The PDK used here is IHP SG13G2 with a modified .lib file: the timing, capacitance and power values were changed, while the .lef, .gds and wire RC files are unchanged. All results below are for the modified .lib, and differ from what the original PDK gives.

==> config.mk <==
export PLATFORM = ihp-sg13g2
export DESIGN_NAME = reg_file_sb
export DESIGN_NICKNAME = d
export VERILOG_FILES = /design/src/rtl/reg_file_sb.sv
export SDC_FILE = /design/constraint.sdc
export NUM_CORES = 1
export LEC_CHECK = 0
export BUFFER_PORTS_ARGS = -buffer_cell sg13g2_buf_4
export CAP_MARGIN = 40
export CORE_MARGIN = 20
export CORE_UTILIZATION = 40
export DETAILED_ROUTE_END_ITERATION = 6
export GPL_TIMING_DRIVEN = 1
export LIB_FILES = /design/modified/sg13g2_stdcell_typ_1p20V_25C.lib
export RECOVER_POWER = 100
export SETUP_SLACK_MARGIN = 0.3
export SLEW_MARGIN = 20
export SYNTH_ARGS = -nofsm -noshare
export SYNTH_HDL_FRONTEND = slang
export SYNTH_SLANG_ARGS = --single-unit
==> constraint.sdc <==
create_clock -name Clk -period 4.44 [get_ports Clk]
set_clock_uncertainty 0.1 [all_clocks]
set_input_delay 0.888 -clock Clk [delete_from_list [all_inputs] [get_ports Clk]]
set_output_delay 0.888 -clock Clk [all_outputs]
set_load 0.01 [all_outputs]
==> src/rtl/reg_file_sb.sv <==
// reg_file_sb: parameterised register file with a hardwired zero register and
// an optional flag register. Both read ports bypass the same-cycle writeback.
// It also has a busy scoreboard for read-after-write hazard detection and a
// registered debug peek port.
module reg_file_sb #(
  parameter int DATA_W   = 16,
  parameter int ADDR_W   = 4,
  parameter bit FLAG_EN  = 1'b1,
  parameter int FLAG_REG = 8,
  localparam int N       = 1 << ADDR_W
) (
  input  logic              Clk,
  input  logic              Rst,
  input  logic              RegWre,
  input  logic [ADDR_W-1:0] WriteReg,
  input  logic [DATA_W-1:0] WriteData,
  input  logic [ADDR_W-1:0] Rs,
  input  logic [ADDR_W-1:0] Rt,
  output logic [DATA_W-1:0] ReadData1,
  output logic [DATA_W-1:0] ReadData2,
  input  logic              IssueValid,
  input  logic [ADDR_W-1:0] IssueReg,
  output logic              Hazard,
  output logic [N-1:0]      BusyMask,
  input  logic [ADDR_W-1:0] PeekAddr,
  output logic [DATA_W-1:0] RegPeek
);

  localparam logic [ADDR_W-1:0] FLAG_A = ADDR_W'(FLAG_REG);

  logic [N-1:0][DATA_W-1:0] regs_q;
  logic [N-1:0]             busy_q, busy_d;
  logic [DATA_W-1:0]        peek_q;
  logic [DATA_W-1:0]        wv;
  logic                     wr_en;
  logic                     hz1, hz2;

  // Effective write value: the flag register stores a zero-test of the data.
  always_comb begin
    wv = WriteData;
    if (FLAG_EN && (WriteReg == FLAG_A))
      wv = {{(DATA_W-1){1'b0}}, (WriteData == '0)};
  end

  // A write to register 0 is dropped, so that register stays zero.
  assign wr_en = RegWre && (WriteReg != '0);

  // Register array update. Reset takes priority over any write.
  always_ff @(posedge Clk) begin
    if (Rst)        regs_q <= '0;
    else if (wr_en) regs_q[WriteReg] <= wv;
  end

  // Read ports: register 0 reads zero, and a same-cycle writeback is forwarded.
  always_comb begin
    ReadData1 = regs_q[Rs];
    if (Rs == '0)                         ReadData1 = '0;
    else if (RegWre && (WriteReg == Rs)) ReadData1 = wv;
  end

  // Second read port, with the same priority as the first.
  always_comb begin
    ReadData2 = regs_q[Rt];
    if (Rt == '0)                         ReadData2 = '0;
    else if (RegWre && (WriteReg == Rt)) ReadData2 = wv;
  end

  // Scoreboard next state. A new issue beats a same-cycle write to the same register.
  always_comb begin
    busy_d = busy_q;
    for (int i = 1; i < N; i++) begin
      if (IssueValid && (IssueReg == ADDR_W'(i)))  busy_d[i] = 1'b1;
      else if (RegWre && (WriteReg == ADDR_W'(i))) busy_d[i] = 1'b0;
    end
    busy_d[0] = 1'b0;
  end

  // Scoreboard state. Reset discards any pending producers.
  always_ff @(posedge Clk) begin
    if (Rst) busy_q <= '0;
    else     busy_q <= busy_d;
  end

  // Hazard logic. A write landing this cycle clears the wait through the bypass.
  assign hz1 = (Rs != '0) && busy_q[Rs] && !(RegWre && (WriteReg == Rs));
  assign hz2 = (Rt != '0) && busy_q[Rt] && !(RegWre && (WriteReg == Rt));
  assign Hazard   = hz1 || hz2;
  assign BusyMask = busy_q;

  // Debug peek samples the array before any write lands (no bypass). Register 0 is always zero.
  always_ff @(posedge Clk) begin
    if (Rst) peek_q <= '0;
    else     peek_q <= regs_q[PeekAddr];
  end

  assign RegPeek = peek_q;

endmodule

==> ihp-sg13g2_excerpts/config.mk <==
# From ihp-sg13g2/config.mk (excerpt)
# A value set with ?= is a default, which the design's own settings replace.
export DONT_USE_CELLS += \
sg13g2_lgcp_1 \
sg13g2_sighold \
sg13g2_slgcp_1 \
sg13g2_dfrbp_2
export CORE_MARGIN ?= 17.5
export PLACE_DENSITY ?= 0.65
export MIN_ROUTING_LAYER    ?= Metal2
export MAX_ROUTING_LAYER    ?= Metal5
==> ihp-sg13g2_excerpts/tech.lef <==
# From ihp-sg13g2/lef/sg13g2_tech.lef (excerpt)
LAYER Metal2
  TYPE ROUTING ;
  DIRECTION VERTICAL ;
  PITCH 0.48 ;
  WIDTH 0.20 ;
END Metal2
LAYER Metal3
  TYPE ROUTING ;
  DIRECTION HORIZONTAL ;
  PITCH 0.42 ;
  WIDTH 0.20 ;
END Metal3
LAYER Metal4
  TYPE ROUTING ;
  DIRECTION VERTICAL ;
  PITCH 0.48 ;
  WIDTH 0.20 ;
END Metal4
LAYER Metal5
  TYPE ROUTING ;
  DIRECTION HORIZONTAL ;
  PITCH 0.42 ;
  WIDTH 0.20 ;
END Metal5
# From ihp-sg13g2/lef/sg13g2_stdcell.lef (excerpt)
SITE CoreSite
  CLASS CORE ;
  SIZE 0.48 BY 3.78 ;
END CoreSite
==> ihp-sg13g2_excerpts/setRC.tcl <==
# From ihp-sg13g2/setRC.tcl (excerpt)
# Resistance in kohm and capacitance in pF, per um of wire. Final timing uses extracted values instead.
set_layer_rc -layer Metal2 -resistance 2.53519E-03 -capacitance 1.69121E-04
set_layer_rc -layer Metal3 -resistance 1.54329E-03 -capacitance 1.82832E-04
set_layer_rc -layer Metal4 -resistance 6.31424E-04 -capacitance 1.66454E-04
set_layer_rc -layer Metal5 -resistance 6.84051E-04 -capacitance 8.57431E-05
set_wire_rc -signal -resistance 2.07259E-03 -capacitance 1.73072E-04
set_wire_rc -clock -resistance 2.48603E-03 -capacitance 1.44812E-04
==> ihp-sg13g2_excerpts/modified/cells.lib <==
/* modified .lib: these are not the original PDK's values */
/* An excerpt, not the whole library; the values are the modified ones that the flow read. It holds,
   for a selection of cell families, the type with the most instances after synthesis of run 1. Some
   cells of the worst setup path after layout of run 1 are included. Delay tables are given for some
   arcs of that path, cut to the rows and columns near its slews and loads. Of an arc's conditions,
   only those that set its delay on the path are kept. Further tables are examples, with their first
   few index points only. Everything else is left out. */
/* /design/modified/sg13g2_stdcell_typ_1p20V_25C.lib (modified) */
library (sg13g2_stdcell_typ_1p20V_25C) {
  delay_model : table_lookup;
  capacitive_load_unit (1,pf);
  leakage_power_unit : "1pW";
  time_unit : "1ns";
  voltage_unit : "1V";
  input_threshold_pct_fall : 50;
  input_threshold_pct_rise : 50;
  nom_voltage : 1.2;
  output_threshold_pct_fall : 50;
  output_threshold_pct_rise : 50;
  slew_lower_threshold_pct_fall : 20;
  slew_lower_threshold_pct_rise : 20;
  slew_upper_threshold_pct_fall : 80;
  slew_upper_threshold_pct_rise : 80;
  power_lut_template (POWER_7x7ds1) {
    variable_1 : input_transition_time;
    variable_2 : total_output_net_capacitance;
  }
  lu_table_template (TIMING_DELAY_7x7ds1) {
    variable_1 : input_net_transition;
    variable_2 : total_output_net_capacitance;
  }
  power_lut_template (passive_POWER_7x1ds1) {
    variable_1 : input_transition_time;
  }
  cell (sg13g2_a21oi_1) {
    area : 9.072;
    cell_leakage_power : 248.415;
    pin (Y) {
      direction : "output";
      function : "!((A1*A2)+B1)";
      timing () {
        related_pin : "A2";
        timing_sense : negative_unate;
        timing_type : combinational;
        cell_rise (TIMING_DELAY_7x7ds1) {
          index_1 ("0.0186, 0.0966, 0.174");
          index_2 ("0.001, 0.0234, 0.039");
          values ( \
            "0.105495, 0.357986, 0.531452", \
            "0.159599, 0.421703, 0.59544", \
            "0.192261, 0.475154, 0.650563" \
          );
        }
      }
    }
    pin (A1) {
      direction : "input";
      capacitance : 0.00316462;
    }
    pin (A2) {
      direction : "input";
      capacitance : 0.00320196;
    }
    pin (B1) {
      direction : "input";
      capacitance : 0.0030222;
    }
  }
  cell (sg13g2_and2_1) {
    area : 9.072;
    cell_leakage_power : 393.565;
    pin (X) {
      direction : "output";
      function : "(A*B)";
    }
    pin (A) {
      direction : "input";
      capacitance : 0.00233916;
    }
    pin (B) {
      direction : "input";
      capacitance : 0.00233323;
    }
  }
  cell (sg13g2_and3_1) {
    area : 12.7008;
    pin (X) {
      direction : "output";
      function : "(A*B*C)";
      timing () {
        related_pin : "B";
        timing_sense : positive_unate;
        timing_type : combinational;
        cell_rise (TIMING_DELAY_7x7ds1) {
          index_1 ("0.0966, 0.174");
          index_2 ("0.0648, 0.108, 0.18");
          values ( \
            "0.521493, 0.714972, 1.03737", \
            "0.56157, 0.755545, 1.07784" \
          );
        }
      }
    }
    pin (A) {
      direction : "input";
      capacitance : 0.00233286;
    }
    pin (B) {
      direction : "input";
      capacitance : 0.00231326;
    }
    pin (C) {
      direction : "input";
      capacitance : 0.00232068;
    }
  }
  cell (sg13g2_buf_1) {
    area : 7.2576;
    pin (X) {
      direction : "output";
      function : "A";
      timing () {
        related_pin : "A";
        timing_sense : positive_unate;
        timing_type : combinational;
        cell_rise (TIMING_DELAY_7x7ds1) {
          index_1 ("0.3294, 0.6408, 1.263");
          index_2 ("0.001, 0.0234, 0.039");
          values ( \
            "0.240563, 0.366894, 0.445597", \
            "0.311421, 0.450704, 0.528732", \
            "0.406817, 0.570461, 0.648347" \
          );
        }
      }
    }
    pin (A) {
      direction : "input";
      capacitance : 0.00287451;
    }
  }
  cell (sg13g2_buf_2) {
    area : 9.072;
    cell_leakage_power : 381.245;
    pin (X) {
      direction : "output";
      function : "A";
    }
    pin (A) {
      direction : "input";
      capacitance : 0.00332646;
    }
  }
  cell (sg13g2_dfrbpq_1) {
    area : 48.9888;
    cell_leakage_power : 1189.5;
    pin (Q) {
      direction : "output";
      function : "IQ";
      timing () {
        related_pin : "CLK";
        timing_sense : non_unate;
        timing_type : rising_edge;
        cell_rise (TIMING_DELAY_7x7ds1) {
          index_1 ("0.0186, 0.0966");
          index_2 ("0.001, 0.0234");
          values ( \
            "0.267294, 0.378861", \
            "0.33154, 0.44409" \
          );
        }
      }
    }
    pin (CLK) {
      direction : "input";
      capacitance : 0.00290816;
      internal_power () {
        rise_power (passive_POWER_7x1ds1) {
          index_1 ("0.0186, 0.0966, 0.174");
          values ( \
            "0.0174539, 0.0168436, 0.0168853" \
          );
        }
      }
    }
    pin (D) {
      direction : "input";
      capacitance : 0.0014906;
    }
    pin (RESET_B) {
      direction : "input";
      capacitance : 0.00534099;
    }
    ff (IQ,IQN) {
      clear : "RESET_B'";
      clocked_on : "CLK";
      next_state : "D";
    }
  }
  cell (sg13g2_inv_1) {
    area : 5.4432;
    cell_leakage_power : 134.827;
    pin (Y) {
      direction : "output";
      function : "!(A)";
      timing () {
        related_pin : "A";
        timing_sense : negative_unate;
        timing_type : combinational;
        cell_rise (TIMING_DELAY_7x7ds1) {
          index_1 ("0.0186, 0.0966");
          index_2 ("0.001, 0.0234, 0.039");
          values ( \
            "0.0269398, 0.111215, 0.167859", \
            "0.0521818, 0.166866, 0.225768" \
          );
        }
      }
    }
    pin (A) {
      direction : "input";
      capacitance : 0.00355564;
    }
  }
  cell (sg13g2_mux4_1) {
    area : 38.1024;
    cell_leakage_power : 892.752;
    pin (X) {
      direction : "output";
      function : "(A0*(!S0*!S1))+(A1*(S0*!S1))+(A2*(!S0*S1))+(A3*(S0*S1))";
      timing () {
        related_pin : "A0";
        timing_sense : positive_unate;
        timing_type : combinational;
        cell_rise (TIMING_DELAY_7x7ds1) {
          index_1 ("0.0186, 0.0966, 0.174");
          index_2 ("0.001, 0.0234");
          values ( \
            "0.175991, 0.277984", \
            "0.218171, 0.320337", \
            "0.253444, 0.356823" \
          );
        }
      }
      internal_power () {
        related_pin : "S1";
        rise_power (POWER_7x7ds1) {
          index_1 ("0.0186, 0.0966, 0.174");
          index_2 ("0.001, 0.0234, 0.039");
          values ( \
            "0.00773393, 0.0080451, 0.00809262", \
            "0.00803906, 0.00841596, 0.00844071", \
            "0.00832189, 0.00860696, 0.00868184" \
          );
        }
      }
    }
    pin (A0) {
      direction : "input";
      capacitance : 0.00314411;
    }
    pin (A1) {
      direction : "input";
      capacitance : 0.00311851;
    }
    pin (A2) {
      direction : "input";
      capacitance : 0.00314259;
    }
    pin (A3) {
      direction : "input";
      capacitance : 0.00321238;
    }
    pin (S0) {
      direction : "input";
      capacitance : 0.00932112;
    }
    pin (S1) {
      direction : "input";
      capacitance : 0.0056704;
    }
  }
  cell (sg13g2_nand2_1) {
    area : 7.2576;
    cell_leakage_power : 209.614;
    pin (Y) {
      direction : "output";
      function : "!(A*B)";
      timing () {
        related_pin : "A";
        timing_sense : negative_unate;
        timing_type : combinational;
        cell_fall (TIMING_DELAY_7x7ds1) {
          index_1 ("0.174, 0.3294, 0.6408");
          index_2 ("0.001, 0.0234, 0.039");
          values ( \
            "0.0736654, 0.225342, 0.302613", \
            "0.0933341, 0.288014, 0.378663", \
            "0.121227, 0.380492, 0.496154" \
          );
        }
      }
    }
    pin (A) {
      direction : "input";
      capacitance : 0.00378057;
    }
    pin (B) {
      direction : "input";
      capacitance : 0.00390134;
    }
  }
  cell (sg13g2_nor2_1) {
    area : 7.2576;
    cell_leakage_power : 142.628;
    pin (Y) {
      direction : "output";
      function : "!(A+B)";
      timing () {
        related_pin : "A";
        timing_sense : negative_unate;
        timing_type : combinational;
        cell_rise (TIMING_DELAY_7x7ds1) {
          index_1 ("0.0186, 0.0966, 0.174");
          index_2 ("0.001, 0.0234, 0.039");
          values ( \
            "0.0641803, 0.264563, 0.401925", \
            "0.100384, 0.312181, 0.450005", \
            "0.120056, 0.35373, 0.493312" \
          );
        }
      }
      internal_power () {
        related_pin : "B";
        rise_power (POWER_7x7ds1) {
          index_1 ("0.0186, 0.0966");
          index_2 ("0.001, 0.0234, 0.039");
          values ( \
            "0.00257644, 0.00305833, 0.00306122", \
            "0.00248022, 0.00276618, 0.00280715" \
          );
        }
      }
    }
    pin (A) {
      direction : "input";
      capacitance : 0.00294946;
    }
    pin (B) {
      direction : "input";
      capacitance : 0.00283149;
    }
  }
  cell (sg13g2_o21ai_1) {
    area : 9.072;
    cell_leakage_power : 200.091;
    pin (Y) {
      direction : "output";
      function : "!((A1+A2)*B1)";
      timing () {
        related_pin : "A1";
        timing_sense : negative_unate;
        timing_type : combinational;
        cell_rise (TIMING_DELAY_7x7ds1) {
          index_1 ("0.0186, 0.0966");
          index_2 ("0.001, 0.0234");
          values ( \
            "0.111625, 0.373457", \
            "0.159232, 0.427573" \
          );
        }
      }
    }
    pin (A1) {
      direction : "input";
      capacitance : 0.00451788;
    }
    pin (A2) {
      direction : "input";
      capacitance : 0.0044764;
    }
    pin (B1) {
      direction : "input";
      capacitance : 0.0043009;
    }
  }
  cell (sg13g2_or2_1) {
    area : 9.072;
    cell_leakage_power : 252.769;
    pin (X) {
      direction : "output";
      function : "(A+B)";
      timing () {
        related_pin : "A";
        timing_sense : positive_unate;
        timing_type : combinational;
        cell_rise (TIMING_DELAY_7x7ds1) {
          index_1 ("0.0186, 0.0966");
          index_2 ("0.001, 0.0234");
          values ( \
            "0.0946961, 0.205533", \
            "0.157131, 0.268847" \
          );
        }
      }
    }
    pin (A) {
      direction : "input";
      capacitance : 0.00283906;
    }
    pin (B) {
      direction : "input";
      capacitance : 0.00264169;
    }
  }
  cell (sg13g2_tiehi) {
    area : 7.2576;
    cell_leakage_power : 105.68;
    pin (L_HI) {
      direction : "output";
      function : "1";
    }
  }
  cell (sg13g2_xnor2_1) {
    area : 14.5152;
    pin (Y) {
      direction : "output";
      function : "!(A^B)";
      timing () {
        related_pin : "A";
        timing_sense : positive_unate;
        timing_type : combinational;
        when : "B";
        cell_rise (TIMING_DELAY_7x7ds1) {
          index_1 ("0.0966, 0.174");
          index_2 ("0.001, 0.0234, 0.039");
          values ( \
            "0.117418, 0.195346, 0.24447", \
            "0.141369, 0.220552, 0.269865" \
          );
        }
      }
    }
    pin (A) {
      direction : "input";
      capacitance : 0.00567801;
    }
    pin (B) {
      direction : "input";
      capacitance : 0.00513919;
    }
  }
  cell (sg13g2_xor2_1) {
    area : 14.5152;
    cell_leakage_power : 249.503;
    pin (X) {
      direction : "output";
      function : "(A^B)";
    }
    pin (A) {
      direction : "input";
      capacitance : 0.00580272;
    }
    pin (B) {
      direction : "input";
      capacitance : 0.00518697;
    }
  }
}
# results with the modified .lib
==> The excerpt's cells in the synthesized netlist of run 1 <==
{ "synth_cell_usage": {"columns": ["cell_type", "count", "area_um2"], "rows": [
  ["nor2_1", 436, 3164.3],
  ["dfrbpq_1", 271, 13276.0],
  ["a21oi_1", 245, 2222.6],
  ["nand2_1", 133, 965.3],
  ["mux4_1", 129, 4915.2],
  ["buf_2", 127, 1152.1],
  ["o21ai_1", 58, 526.2],
  ["buf_1", 58, 420.9],
  ["and2_1", 33, 299.4],
  ["or2_1", 23, 208.7],
  ["inv_1", 11, 59.9],
  ["xor2_1", 6, 87.1],
  ["and3_1", 3, 38.1],
  ["xnor2_1", 2, 29.0],
  ["tiehi", 1, 7.3],
  ["other types (21)", 441, 5870.2],
  ["total", 1977, 33242.2]
]} }

==> Slew, load and delay along the final worst setup path of run 1 <==
Loads are pin plus wire capacitance. Wire resistance can move a delay away from a plain table lookup.
{ "layout_path_start": {"path_type": "input-to-output", "input_arrival_ns": 0.8880} }
{ "layout_arcs": {"columns": ["cell_type", "arc", "edges", "wire_delay_in_ns", "input_transition_ns", "load_pF", "arc_delay_ns", "t_out_ns"], "rows": [
  ["buf_4", "A to X", "rise to rise", 0.0002, 0.0003, 0.0584, 0.1937, 1.0818],
  ["buf_4", "A to X", "rise to rise", 0.0007, 0.1303, 0.0522, 0.3047, 1.3872],
  ["xnor2_1", "A to Y", "rise to rise", 0.0007, 0.1254, 0.0079, 0.1506, 1.5385],
  ["and3_1", "B to X", "rise to rise", 0.0000, 0.1134, 0.0658, 0.5329, 2.0714],
  ["buf_1", "A to X", "rise to rise", 0.0026, 0.4445, 0.0384, 0.4727, 2.5467],
  ["nand2_1", "A to Y", "rise to fall", 0.0008, 0.2953, 0.0045, 0.1182, 2.6657],
  ["a21oi_1", "A2 to Y", "fall to rise", 0.0000, 0.0896, 0.0061, 0.2141, 2.8799],
  ["dlygate4sd1_1", "A to X", "rise to rise", 0.0001, 0.1600, 0.0122, 0.3622, 3.2422]
]} }
{ "layout_path_end": {"arrival_ns": 3.2423, "required_time_ns": 3.4520, "setup_slack_ns": 0.2097} }

# results with the modified .lib
==> results of run 1 <==
power by group:
part	switching, mW	total [mW]	internal (mW)
sequential	0.0236	5.27	5.25
combinational	0.368	0.765	0.396
clock	0.894	2.78	1.88
metal layers:
| layer | track usage [%] | part of all wire, % |
|---|---|---|
| Metal5 | 0.0381 | 0.15 |
| Metal2 | 25.3 | 49 |
| Metal3 | 17.8 | 46 |
| Metal4 | 0.602 | 5.1 |
cells by family after synthesis:
kind of cell | synth area share, %
mux | 20.8
compound gates | 11.7
xor+xnor | 0.349
simple gates | 19.5
other cells | 0.0437
flops | 39.9
buf+inv | 7.62
area by class of cell:
type / instances / area [µm²]
multi-input combinational: 1455 / 17600
tie: 272 / 1970
sequential: 271 / 13300
inverter: 11 / 59.9
clock buffer: 50 / 2230
fill: 4702 / 41300
timing repair buffer: 451 / 5170
final timing paths:
path              depth (start not counted)  slack [ns]                  endpoint                     start
setup / recovery                          8        0.21              ReadData2[2]                     Rt[0]
hold / removal                            1        0.45  regs_q[142]$_SDFFE_PP0P_  regs_q[142]$_SDFFE_PP0P_
setup reg to reg                          5        2.45     RegPeek[0]$_SDFF_PP0_   regs_q[96]$_SDFFE_PP0P_
hold reg to reg                           1        0.45  regs_q[142]$_SDFFE_PP0P_  regs_q[142]$_SDFFE_PP0P_
what timing repair did:
action	in CTS	in global routing
pin swaps	8	24
resized for setup	54	66
setup buffers	8	17
endpoints found under the setup margin	31	41
stage by stage:
stage | util (%) | setup WS, ns
2_1_floorplan | - | 0.707
3_3_place_gp | 45.7 | 0.0126
3_5_place_dp | 45.7 | -0.0420
4_1_cts | 48.9 | 0.200
5_1_grt | 49.4 | 0.134
6_report | 49.4 | 0.210
layout by cell type, fill, tap and decap left out, drive strengths merged:
master	count
or2	23
xor2	6
mux4	129
xnor2	2
and2	33
nand2	134
dlygate4sd2	30
nor4	20
tiehi	271
and3	3
inv	11
a22oi	33
a21o	4
nand3	34
dfrbpq	271
nor2b	28
nor3	45
tielo	1
a21oi	246
buf	468
nand2b	47
mux2	111
nand3b	4
or4	1
nor2	442
dlygate4sd1	3
o21ai	58
and4	1
a221oi	49
nand4	2
cells in the mapped netlist (all sizes together), types with 2 or more instances:
cell	instances
a21o	4
a21oi	246
a221oi	49
a22oi	33
and2	33
and3	3
buf	238
dfrbpq	271
inv	11
mux2	111
mux4	129
nand2	134
nand2b	47
nand3	34
nand3b	4
nand4	2
nor2	442
nor2b	28
nor3	45
nor4	20
o21ai	58
or2	23
xnor2	2
xor2	6
sequential cells by signal, indices dropped and copies added (netlist names):
| name | cells |
|---|---|
| BusyMask | 15 |
| RegPeek | 16 |
| regs_q | 240 |
==> metrics, run 1 <==
status=finished clean; DR DRC count=0; setup TNS=0 ns; Initial Util=40.7%; TritonCTS clock tree=built; Iteration-0 DRC Markers=959; slowest cell on the critical path=and3_1; synthesized area=33200 µm²; WP buf/inv=4; RSZ-0062 raised after global routing=true; worst path cell trace=buf_4 > buf_4 > xnor2_1 > and3_1 > buf_1 > nand2_1 > a21oi_1 > dlygate4sd1_1; Die Area=~110000 µm²; Max Clk Rate=about 240 MHz; Hold-fix buffers, CTS=0; DR vias=16687; Die Height=328 µm; worst hold path class=flip-flop to flip-flop; Clk pin slew, worst setup/hold paths=0.06 ns; Final Critical Period=around 4.2 ns; area leader, netlist=dfrbpq_1; io pins=around 110; crit end category=primary output; non-filler instance count after layout=around 2500; Final #Nets=2545; pwr dens=~220 nW/µm²; tap cell count=0; Post-DRT Antenna Nets=0; ys flop type=dfrbpq_1; largest net degree at the start of global routing=9; diodes inserted=0; gr usage total=10.8%; die span in x=328 µm; number of max-fanout violations in the final report=0; top post-synthesis cells by area=dfrbpq_1 40%, mux4_1 15%, nor2_1 9.5%; total chip power=8.82 mW; wl on Metal2=around 45 mm; Inst Count DP=approximately 2400; routed len/inst=36.3 µm; CTS Buf Count=43; CTS sink cnt=271; first-pass GRT wire length=between 100 and 150 mm; Port Buffers=103; Max VDD drop=4.09 mV; share of post-route cells with drive strength above 1=9.88%; Core Region=81600 µm²; Slew Viols, Final=0; synthesis-stage register bit count=around 270; post-DP HPWL=72.0 mm; type of origin of the critical path=input port; Post-DP Area=37300 µm²; CTS H-tree depth=3; WHS=0.455 ns; Max stage delay on crit path=around 0.53 ns; Detailed Route WL=91.1 mm; Slew HR=53.0%; top-area cell type share of the netlist area=39.9%; antenna violations before repair=1; most frequent CP cell=buf_4; Avg Cell Area, Syn=16.8 µm²; Metal3 wire length=41.6 mm; synth-to-layout area growth=21.4%; router iterations before antenna repair=4; Final setup viols=0; critical path's top delay family=buffers and inverters; vias per cell=6.65; vias in the first global route=16609; Clk Tree Root Cell=buf_16; sequential area share after synthesis=39.9%; row cnt=75; final RePlAce weighted congestion=~0.53; WP data required=3.45 ns; total gr overflow=0; synth warn=1; post-synthesis cell count=1977; fin area=40400 µm²; Fin. Hold Viols=0; Setup CP Type=input port to primary output; max cap viols=0; Unique masters post-synth=36; Final Cycle Share=95.3%; Slew @ Worst Pin=1.18 ns; Crit Path Max Fanout=5; Leak Pwr=~5300 nW; Clock Tree Buf Depth=3; Metal4 wire len=around 4.6 mm; Worst-Skew Late Latency=0.61 ns; Worst EP arrival=3.24 ns
Power figures use the tool's default switching activity.
==> inputs of run 2 (changes only) <==
--- a/config.mk
+++ b/config.mk
@@ -5,6 +5,7 @@
 export SDC_FILE = /design/constraint.sdc
 export NUM_CORES = 1
 export LEC_CHECK = 0
+export ABC_AREA = 1
 export BUFFER_PORTS_ARGS = -buffer_cell sg13g2_buf_4
 export CAP_MARGIN = 40
 export CORE_MARGIN = 20
@@ -13,6 +14,7 @@
 export GPL_TIMING_DRIVEN = 1
 export LIB_FILES = /design/modified/sg13g2_stdcell_typ_1p20V_25C.lib
 export RECOVER_POWER = 100
+export REMOVE_ABC_BUFFERS = 1
 export SETUP_SLACK_MARGIN = 0.3
 export SLEW_MARGIN = 20
 export SYNTH_ARGS = -nofsm -noshare
# results with the modified .lib
==> run 2 against run 1 <==
Effect of this change: largest power group unchanged; core utilization shrank 3.3 points; total power grew 2.2%; via count grew 33%.
==> metrics, run 2 <==
CTS sink cnt=271; critical path's top delay family=buffers and inverters; Clk pin slew, worst setup/hold paths=0.05 ns; Slew @ Worst Pin=around 1.7 ns; Hold-fix buffers, CTS=0; Slew HR=between 30% and 40%; first-pass GRT wire length=161 mm; Clk Tree Root Cell=buf_16; Core Region=approximately 93000 µm²; total gr overflow=0; Fin. Hold Viols=0; Clock Tree Buf Depth=3; Max stage delay on crit path=0.97 ns; Crit Path Max Fanout=8; Worst Hold Depth=2; TritonCTS clock tree=built; Post-DRT Antenna Nets=0; Iteration-0 DRC Markers=1593; Port Buffers=between 100 and 150; Post-DP Area=40400 µm²; die span in x=between 300 and 400 µm; wl on Metal2=51.2 mm; Max VDD drop=~5.5 mV; largest family of logic cells by synthesized area=simple AND/OR/NAND/NOR gates; Detailed Route WL=112 mm; gr usage total=11.8%; Final Critical Period=4.24 ns; routed len/inst=30.9 µm; Leak Pwr=6190 nW; most frequent cells in the layout=979 x nand2_1, 455 x nand3_1, 331 x buf_1; final RePlAce weighted congestion=0.519; diodes inserted=0; router iterations before antenna repair=7; vias in the first global route=approximately 21000; Setup CP Type=input port to flip-flop; Avg Cell Area, Syn=12.4 µm²; io pins=105; Metal3 wire length=51.9 mm; Worst R2R Start=regs_q[83]$_SDFFE_PP0P_; worst hold path class=flip-flop to flip-flop; max reg flops=240; Hold Path Origin=regs_q[135]$_SDFFE_PP0P_; compound-cell area share of the yosys netlist=a little over a tenth; Max Clk Rate=236 MHz; DR vias=22244; ys flop type=dfrbpq_1; Worst EP arrival=4.49 ns; top-area cell type share of the netlist area=a little over a third; max cap viols=0; fin area=42700 µm²; Biggest register=regs_q; status=finished clean; commonest non-fill, non-tap cell in the layout=nand2_1; WHS=0.470 ns; most frequent cell after synthesis=nand2_1; Metal4 wire len=8.40 mm; pwr dens=211 nW/µm²; number of max-fanout violations in the final report=0; crit end category=flip-flop; largest net degree at the start of global routing=9; CTS H-tree depth=3; sequential area share after synthesis=around a third; most frequent CP cell=buf_1; share of post-route cells with drive strength above 1=6.80%; top post-synthesis cells by area=dfrbpq_1 35%, nand2_1 19%, nand3_1 11%; Die Height=347 µm; worst path cell trace=buf_1 > buf_1 > nand2_1 > nor2_1 > buf_1 > buf_1 > o21ai_1 > a21oi_1; multiplexer share of the synthesized area=0.289%; antenna violations before repair=0; Unique masters post-synth=30; Simple-Gate Fraction of Synth Area=between 30% and 40%; row cnt=80; synth warn=1; Slew Viols, Final=0; r2r setup slk=2.81 ns; DR DRC count=0; tap cell count=0; WP data required=4.69 ns; R2R depth=7; Final Cycle Share=a little over nine tenths; post-synthesis cell count=3045; type of origin of the critical path=input port; Final #Nets=3652; WP buf/inv=4; final core occ=about 46%; Initial Util=40.6%; area leader, netlist=dfrbpq_1; r2r endpoint=RegPeek[3]$_SDFF_PP0_; CTS Buf Count=43; Die Area=approximately 120000 µm²; slowest cell on the critical path=nor2_1; Commonest cells post-synth=968 x nand2_1, 455 x nand3_1, 279 x inv_1, 271 x dfrbpq_1, 234 x o21ai_1; Hold EP=regs_q[135]$_SDFFE_PP0P_; Final setup viols=0; synthesized area=37600 µm²; Worst-Skew Late Latency=0.62 ns; Worst path depth=8; synth-to-layout area growth=13.5%; RSZ-0062 raised after global routing=true; xor and xnor area share after synthesis=less than 1%; post-DP HPWL=86.6 mm; vias per cell=6.15; synthesis-stage register bit count=271
[run 2: cell count changes in the layout (fill, tap and decap cells not counted), sizes merged, moves of 47 or more]
cell,change
a21oi,-47
a221oi,-49
buf,+64
inv,+292
mux2,-105
mux4,-129
nand2,+860
nand2b,+60
nand3,+421
nand4,+48
nor2,-355
o21ai,+176
[run 2: timing repair]
item,CTS,global route
resized for setup,25,48
endpoints found under the setup margin,30,33
setup buffers,3,4
gates cloned,0,0
hold endpoints to repair,0,0
pin swaps,2,2
[run 2: through the flow]
stage	std cells	TNS [ns]	power [mW]	worst slack, ns
floorplan	3048	-416.71	5.87	-1.75
CTS	3613	0	9.00	0.250
detailed placement	3560	0	6.27	0.0212
finish	3617	0	9.01	0.200
global route	3617	0	9.18	0.120
global placement	3560	-0.0313	6.27	-0.0313
[run 2: power by group]
group / internal (mW) / switching [mW]
clock: 1.88 / 0.921
combinational: 0.325 / 0.553
sequential: 5.30 / 0.0326
[run 2: worst max-delay path by stage]
stage | start | endpoint | slack (ns)
CTS | Rs[0] | ReadData1[0] | 0.25
global route | WriteReg[0] | regs_q[58]$_SDFFE_PP0P_ | 0.12
detailed placement | Rt[1] | ReadData2[4] | 0.02
floorplan | Rst | RegPeek[14]$_SDFF_PP0_ | -1.75
global placement | Rs[0] | ReadData1[11] | -0.03
finish | WriteReg[0] | regs_q[57]$_SDFFE_PP0P_ | 0.20
[run 2: cell families (layout without fill, tap and decap cells)]
group                  Yosys count  in the layout
flip-flops                     271            271
XOR/XNOR                         2              2
multiplexers                     6              6
AO/OA/AOI/OAI                  435            435
AND/OR/NAND/NOR               1759           1759
buffers and inverters          570            872
other                            2            272
[run 2: layer usage]
layer,up-vias,GRT usage [%],part of all wire (%)
Metal5,-,0.0620,0.15
Metal4,16,0.699,7.5
Metal3,1040,19.6,46
Metal2,10349,27.6,46
Metal1,10839,-,-
[run 2: final cells by class]
class	count	area, µm²
clock buffers	50	2230
inverters	303	1750
repair buffers	519	5080
flip-flops and latches	271	13300
tie cells	272	1970
fillers	5909	49900
multi-input cells	2202	18400
[run 2: tightest hold or removal path, cell delays in order (launching register included)]
cell and delay (ns):
dfrbpq_1 0.36, inv_1 0.07, nor3_1 0.07
==> inputs of run 3 (changes only) <==
==> constraint.sdc (replaced) <==
create_clock -name Clk -period 4.9 [get_ports Clk]
set_clock_uncertainty 0.1 [all_clocks]
set_input_delay 0.98 -clock Clk [delete_from_list [all_inputs] [get_ports Clk]]
set_output_delay 0.98 -clock Clk [all_outputs]
set_load 0.01 [all_outputs]
# results with the modified .lib
==> run 3 against run 2 <==
Effect of this change: critical path depth up 4; total power down 9.6%; core utilization down 0.61 points; register-to-register slack better by 0.41 ns; flip-flop and latch count unchanged; cell count down 0.75%; highest routed layer unchanged; wire length down 0.69%; largest cell class unchanged; worst hold slack better by 0.0070 ns; combinational power down 12%; sequential share of layout area up 0.41 points.
==> metrics, run 3 (synthesized netlist as in run 2, its figures left out) <==
status=finished clean; Slew Viols, Final=0; Die Height=347 µm; RSZ-0062 raised after global routing=true; CTS H-tree depth=3; router iterations before antenna repair=5; Final Cycle Share=between 90% and 100%; io pins=105; DR vias=22046; CTS sink cnt=~270; WP buf/inv=6; wl on Metal2=51.3 mm; Hold-fix buffers, CTS=0; diodes inserted=0; Max stage delay on crit path=0.45 ns; TritonCTS clock tree=built; Detailed Route WL=~110 mm; routed len/inst=~31 µm; Slew HR=4.58%; r2r endpoint=RegPeek[4]$_SDFF_PP0_; Max VDD drop=11.1 mV; Fin. Hold Viols=0; Final #Nets=3625; Clock Tree Buf Depth=3; Iteration-0 DRC Markers=1582; Core Region=around 93000 µm²; Max Clk Rate=216 MHz; fillers=5964; CTS Buf Count=43; Worst EP arrival=about 3.5 ns; total chip power=8.15 mW; Slew @ Worst Pin=2.39 ns; final RePlAce weighted congestion=0.521; share of post-route cells with drive strength above 1=5.93%; critical path's top delay family=buffers and inverters; largest net degree at the start of global routing=9; Metal3 wire length=50.9 mm; Hold Path Origin=regs_q[139]$_SDFFE_PP0P_; Worst-Skew Late Latency=slightly above 0.6 ns; Die Area=120000 µm²; setup TNS=0 ns; worst path cell trace=buf_4 > inv_8 > nor2_1 > buf_1 > buf_1 > nand2_1 > nand4_1 > nand3_1 > nand2b_1 > nand2b_1 > inv_1 > buf_4; gr usage total=11.8%; Worst R2R Start=regs_q[84]$_SDFFE_PP0P_; Setup CP Type=input port to primary output; Crit Path Max Fanout=8; WP data required=around 3.8 ns; post-DP HPWL=86.6 mm; commonest non-fill, non-tap cell in the layout=nand2_1; Clk Tree Root Cell=buf_16; Initial Util=40.6%; type of origin of the critical path=input port; vias per cell=6.14; Port Buffers=103; die span in x=347 µm; Metal4 wire len=8.42 mm; most frequent cells in the layout=984 x nand2_1, 455 x nand3_1, 335 x buf_1; antenna violations before repair=0; Biggest register=regs_q; Post-DRT Antenna Nets=0; total gr overflow=0; DR DRC count=0; crit end category=primary output; vias in the first global route=20913; tap cell count=0; Final setup viols=0; max cap viols=0; Hold EP=regs_q[139]$_SDFFE_PP0P_; first-pass GRT wire length=161 mm; worst hold path class=flip-flop to flip-flop; max reg flops=240; Clk pin slew, worst setup/hold paths=0.05 ns; synth-to-layout area growth=12.0%; slowest cell on the critical path=nor2_1; Worst Hold Depth=2; number of max-fanout violations in the final report=0; row cnt=80; Final Critical Period=approximately 4.6 ns; r2r setup slk=3.22 ns; Max Used Layer=Metal5; pwr dens=193 nW/µm²; Leak Pwr=between 6000 and 7000 nW; R2R depth=6
run 3: how the worst max path moves through the flow:
stage                      from                        to  slack, ns  depth (start not counted)
floorplan                   Rst    RegPeek[14]$_SDFF_PP0_      -1.39                          2
detailed placement  WriteReg[1]  regs_q[129]$_SDFFE_PP0P_       0.33                          6
finish                    Rt[0]             ReadData2[14]       0.28                         12
global route              Rt[1]              ReadData2[7]       0.16                         12
global placement    WriteReg[1]  regs_q[129]$_SDFFE_PP0P_       0.33                          6
CTS                       Rt[0]             ReadData2[13]       0.35                         12
run 3: routing by layer:
layer	global-route usage (%)	vias up
Metal3	19.5	1020
Metal5	0	-
Metal1	-	10774
Metal2	27.5	10218
Metal4	0.864	34
run 3: metrics by stage:
step	hold WS [ns]	std cells	setup slack, ns	utilization, %	instance area, µm²
2_1_floorplan	0.394	3048	-1.39	-	35500
6_report	0.477	3590	0.276	45.5	42100
4_1_cts	0.477	3587	0.347	45.7	42300
3_3_place_gp	0.443	3537	0.334	43.3	40100
3_5_place_dp	0.448	3537	0.329	43.3	40100
5_1_grt	0.489	3590	0.156	45.5	42100
run 3: power by group:
group          switching (mW)  internal (mW)
Clock                   0.835           1.70
Combinational           0.495          0.278
Sequential             0.0290           4.80
run 3: tightest hold or removal path, cell delays in order, from the launching register on:
cell and delay [ns]:
dfrbpq_1 0.35, inv_1 0.08, nor3_1 0.08
run 3: timing repair:
item / 4_1_cts / 5_1_grt
setup buffers: 0 / 3
setup endpoints to repair: 0 / 24
resized for setup: 0 / 17
run 3: cell type report:
cell class | instances | area [µm²] | area share [%]
flip-flops and latches | 271 | 13300 | 31.5
inverters | 303 | 1760 | 4.17
clock buffers | 50 | 2230 | 5.29
multi-input cells | 2202 | 18400 | 43.6
tie cells | 272 | 1970 | 4.68
repair buffers | 492 | 4540 | 10.8
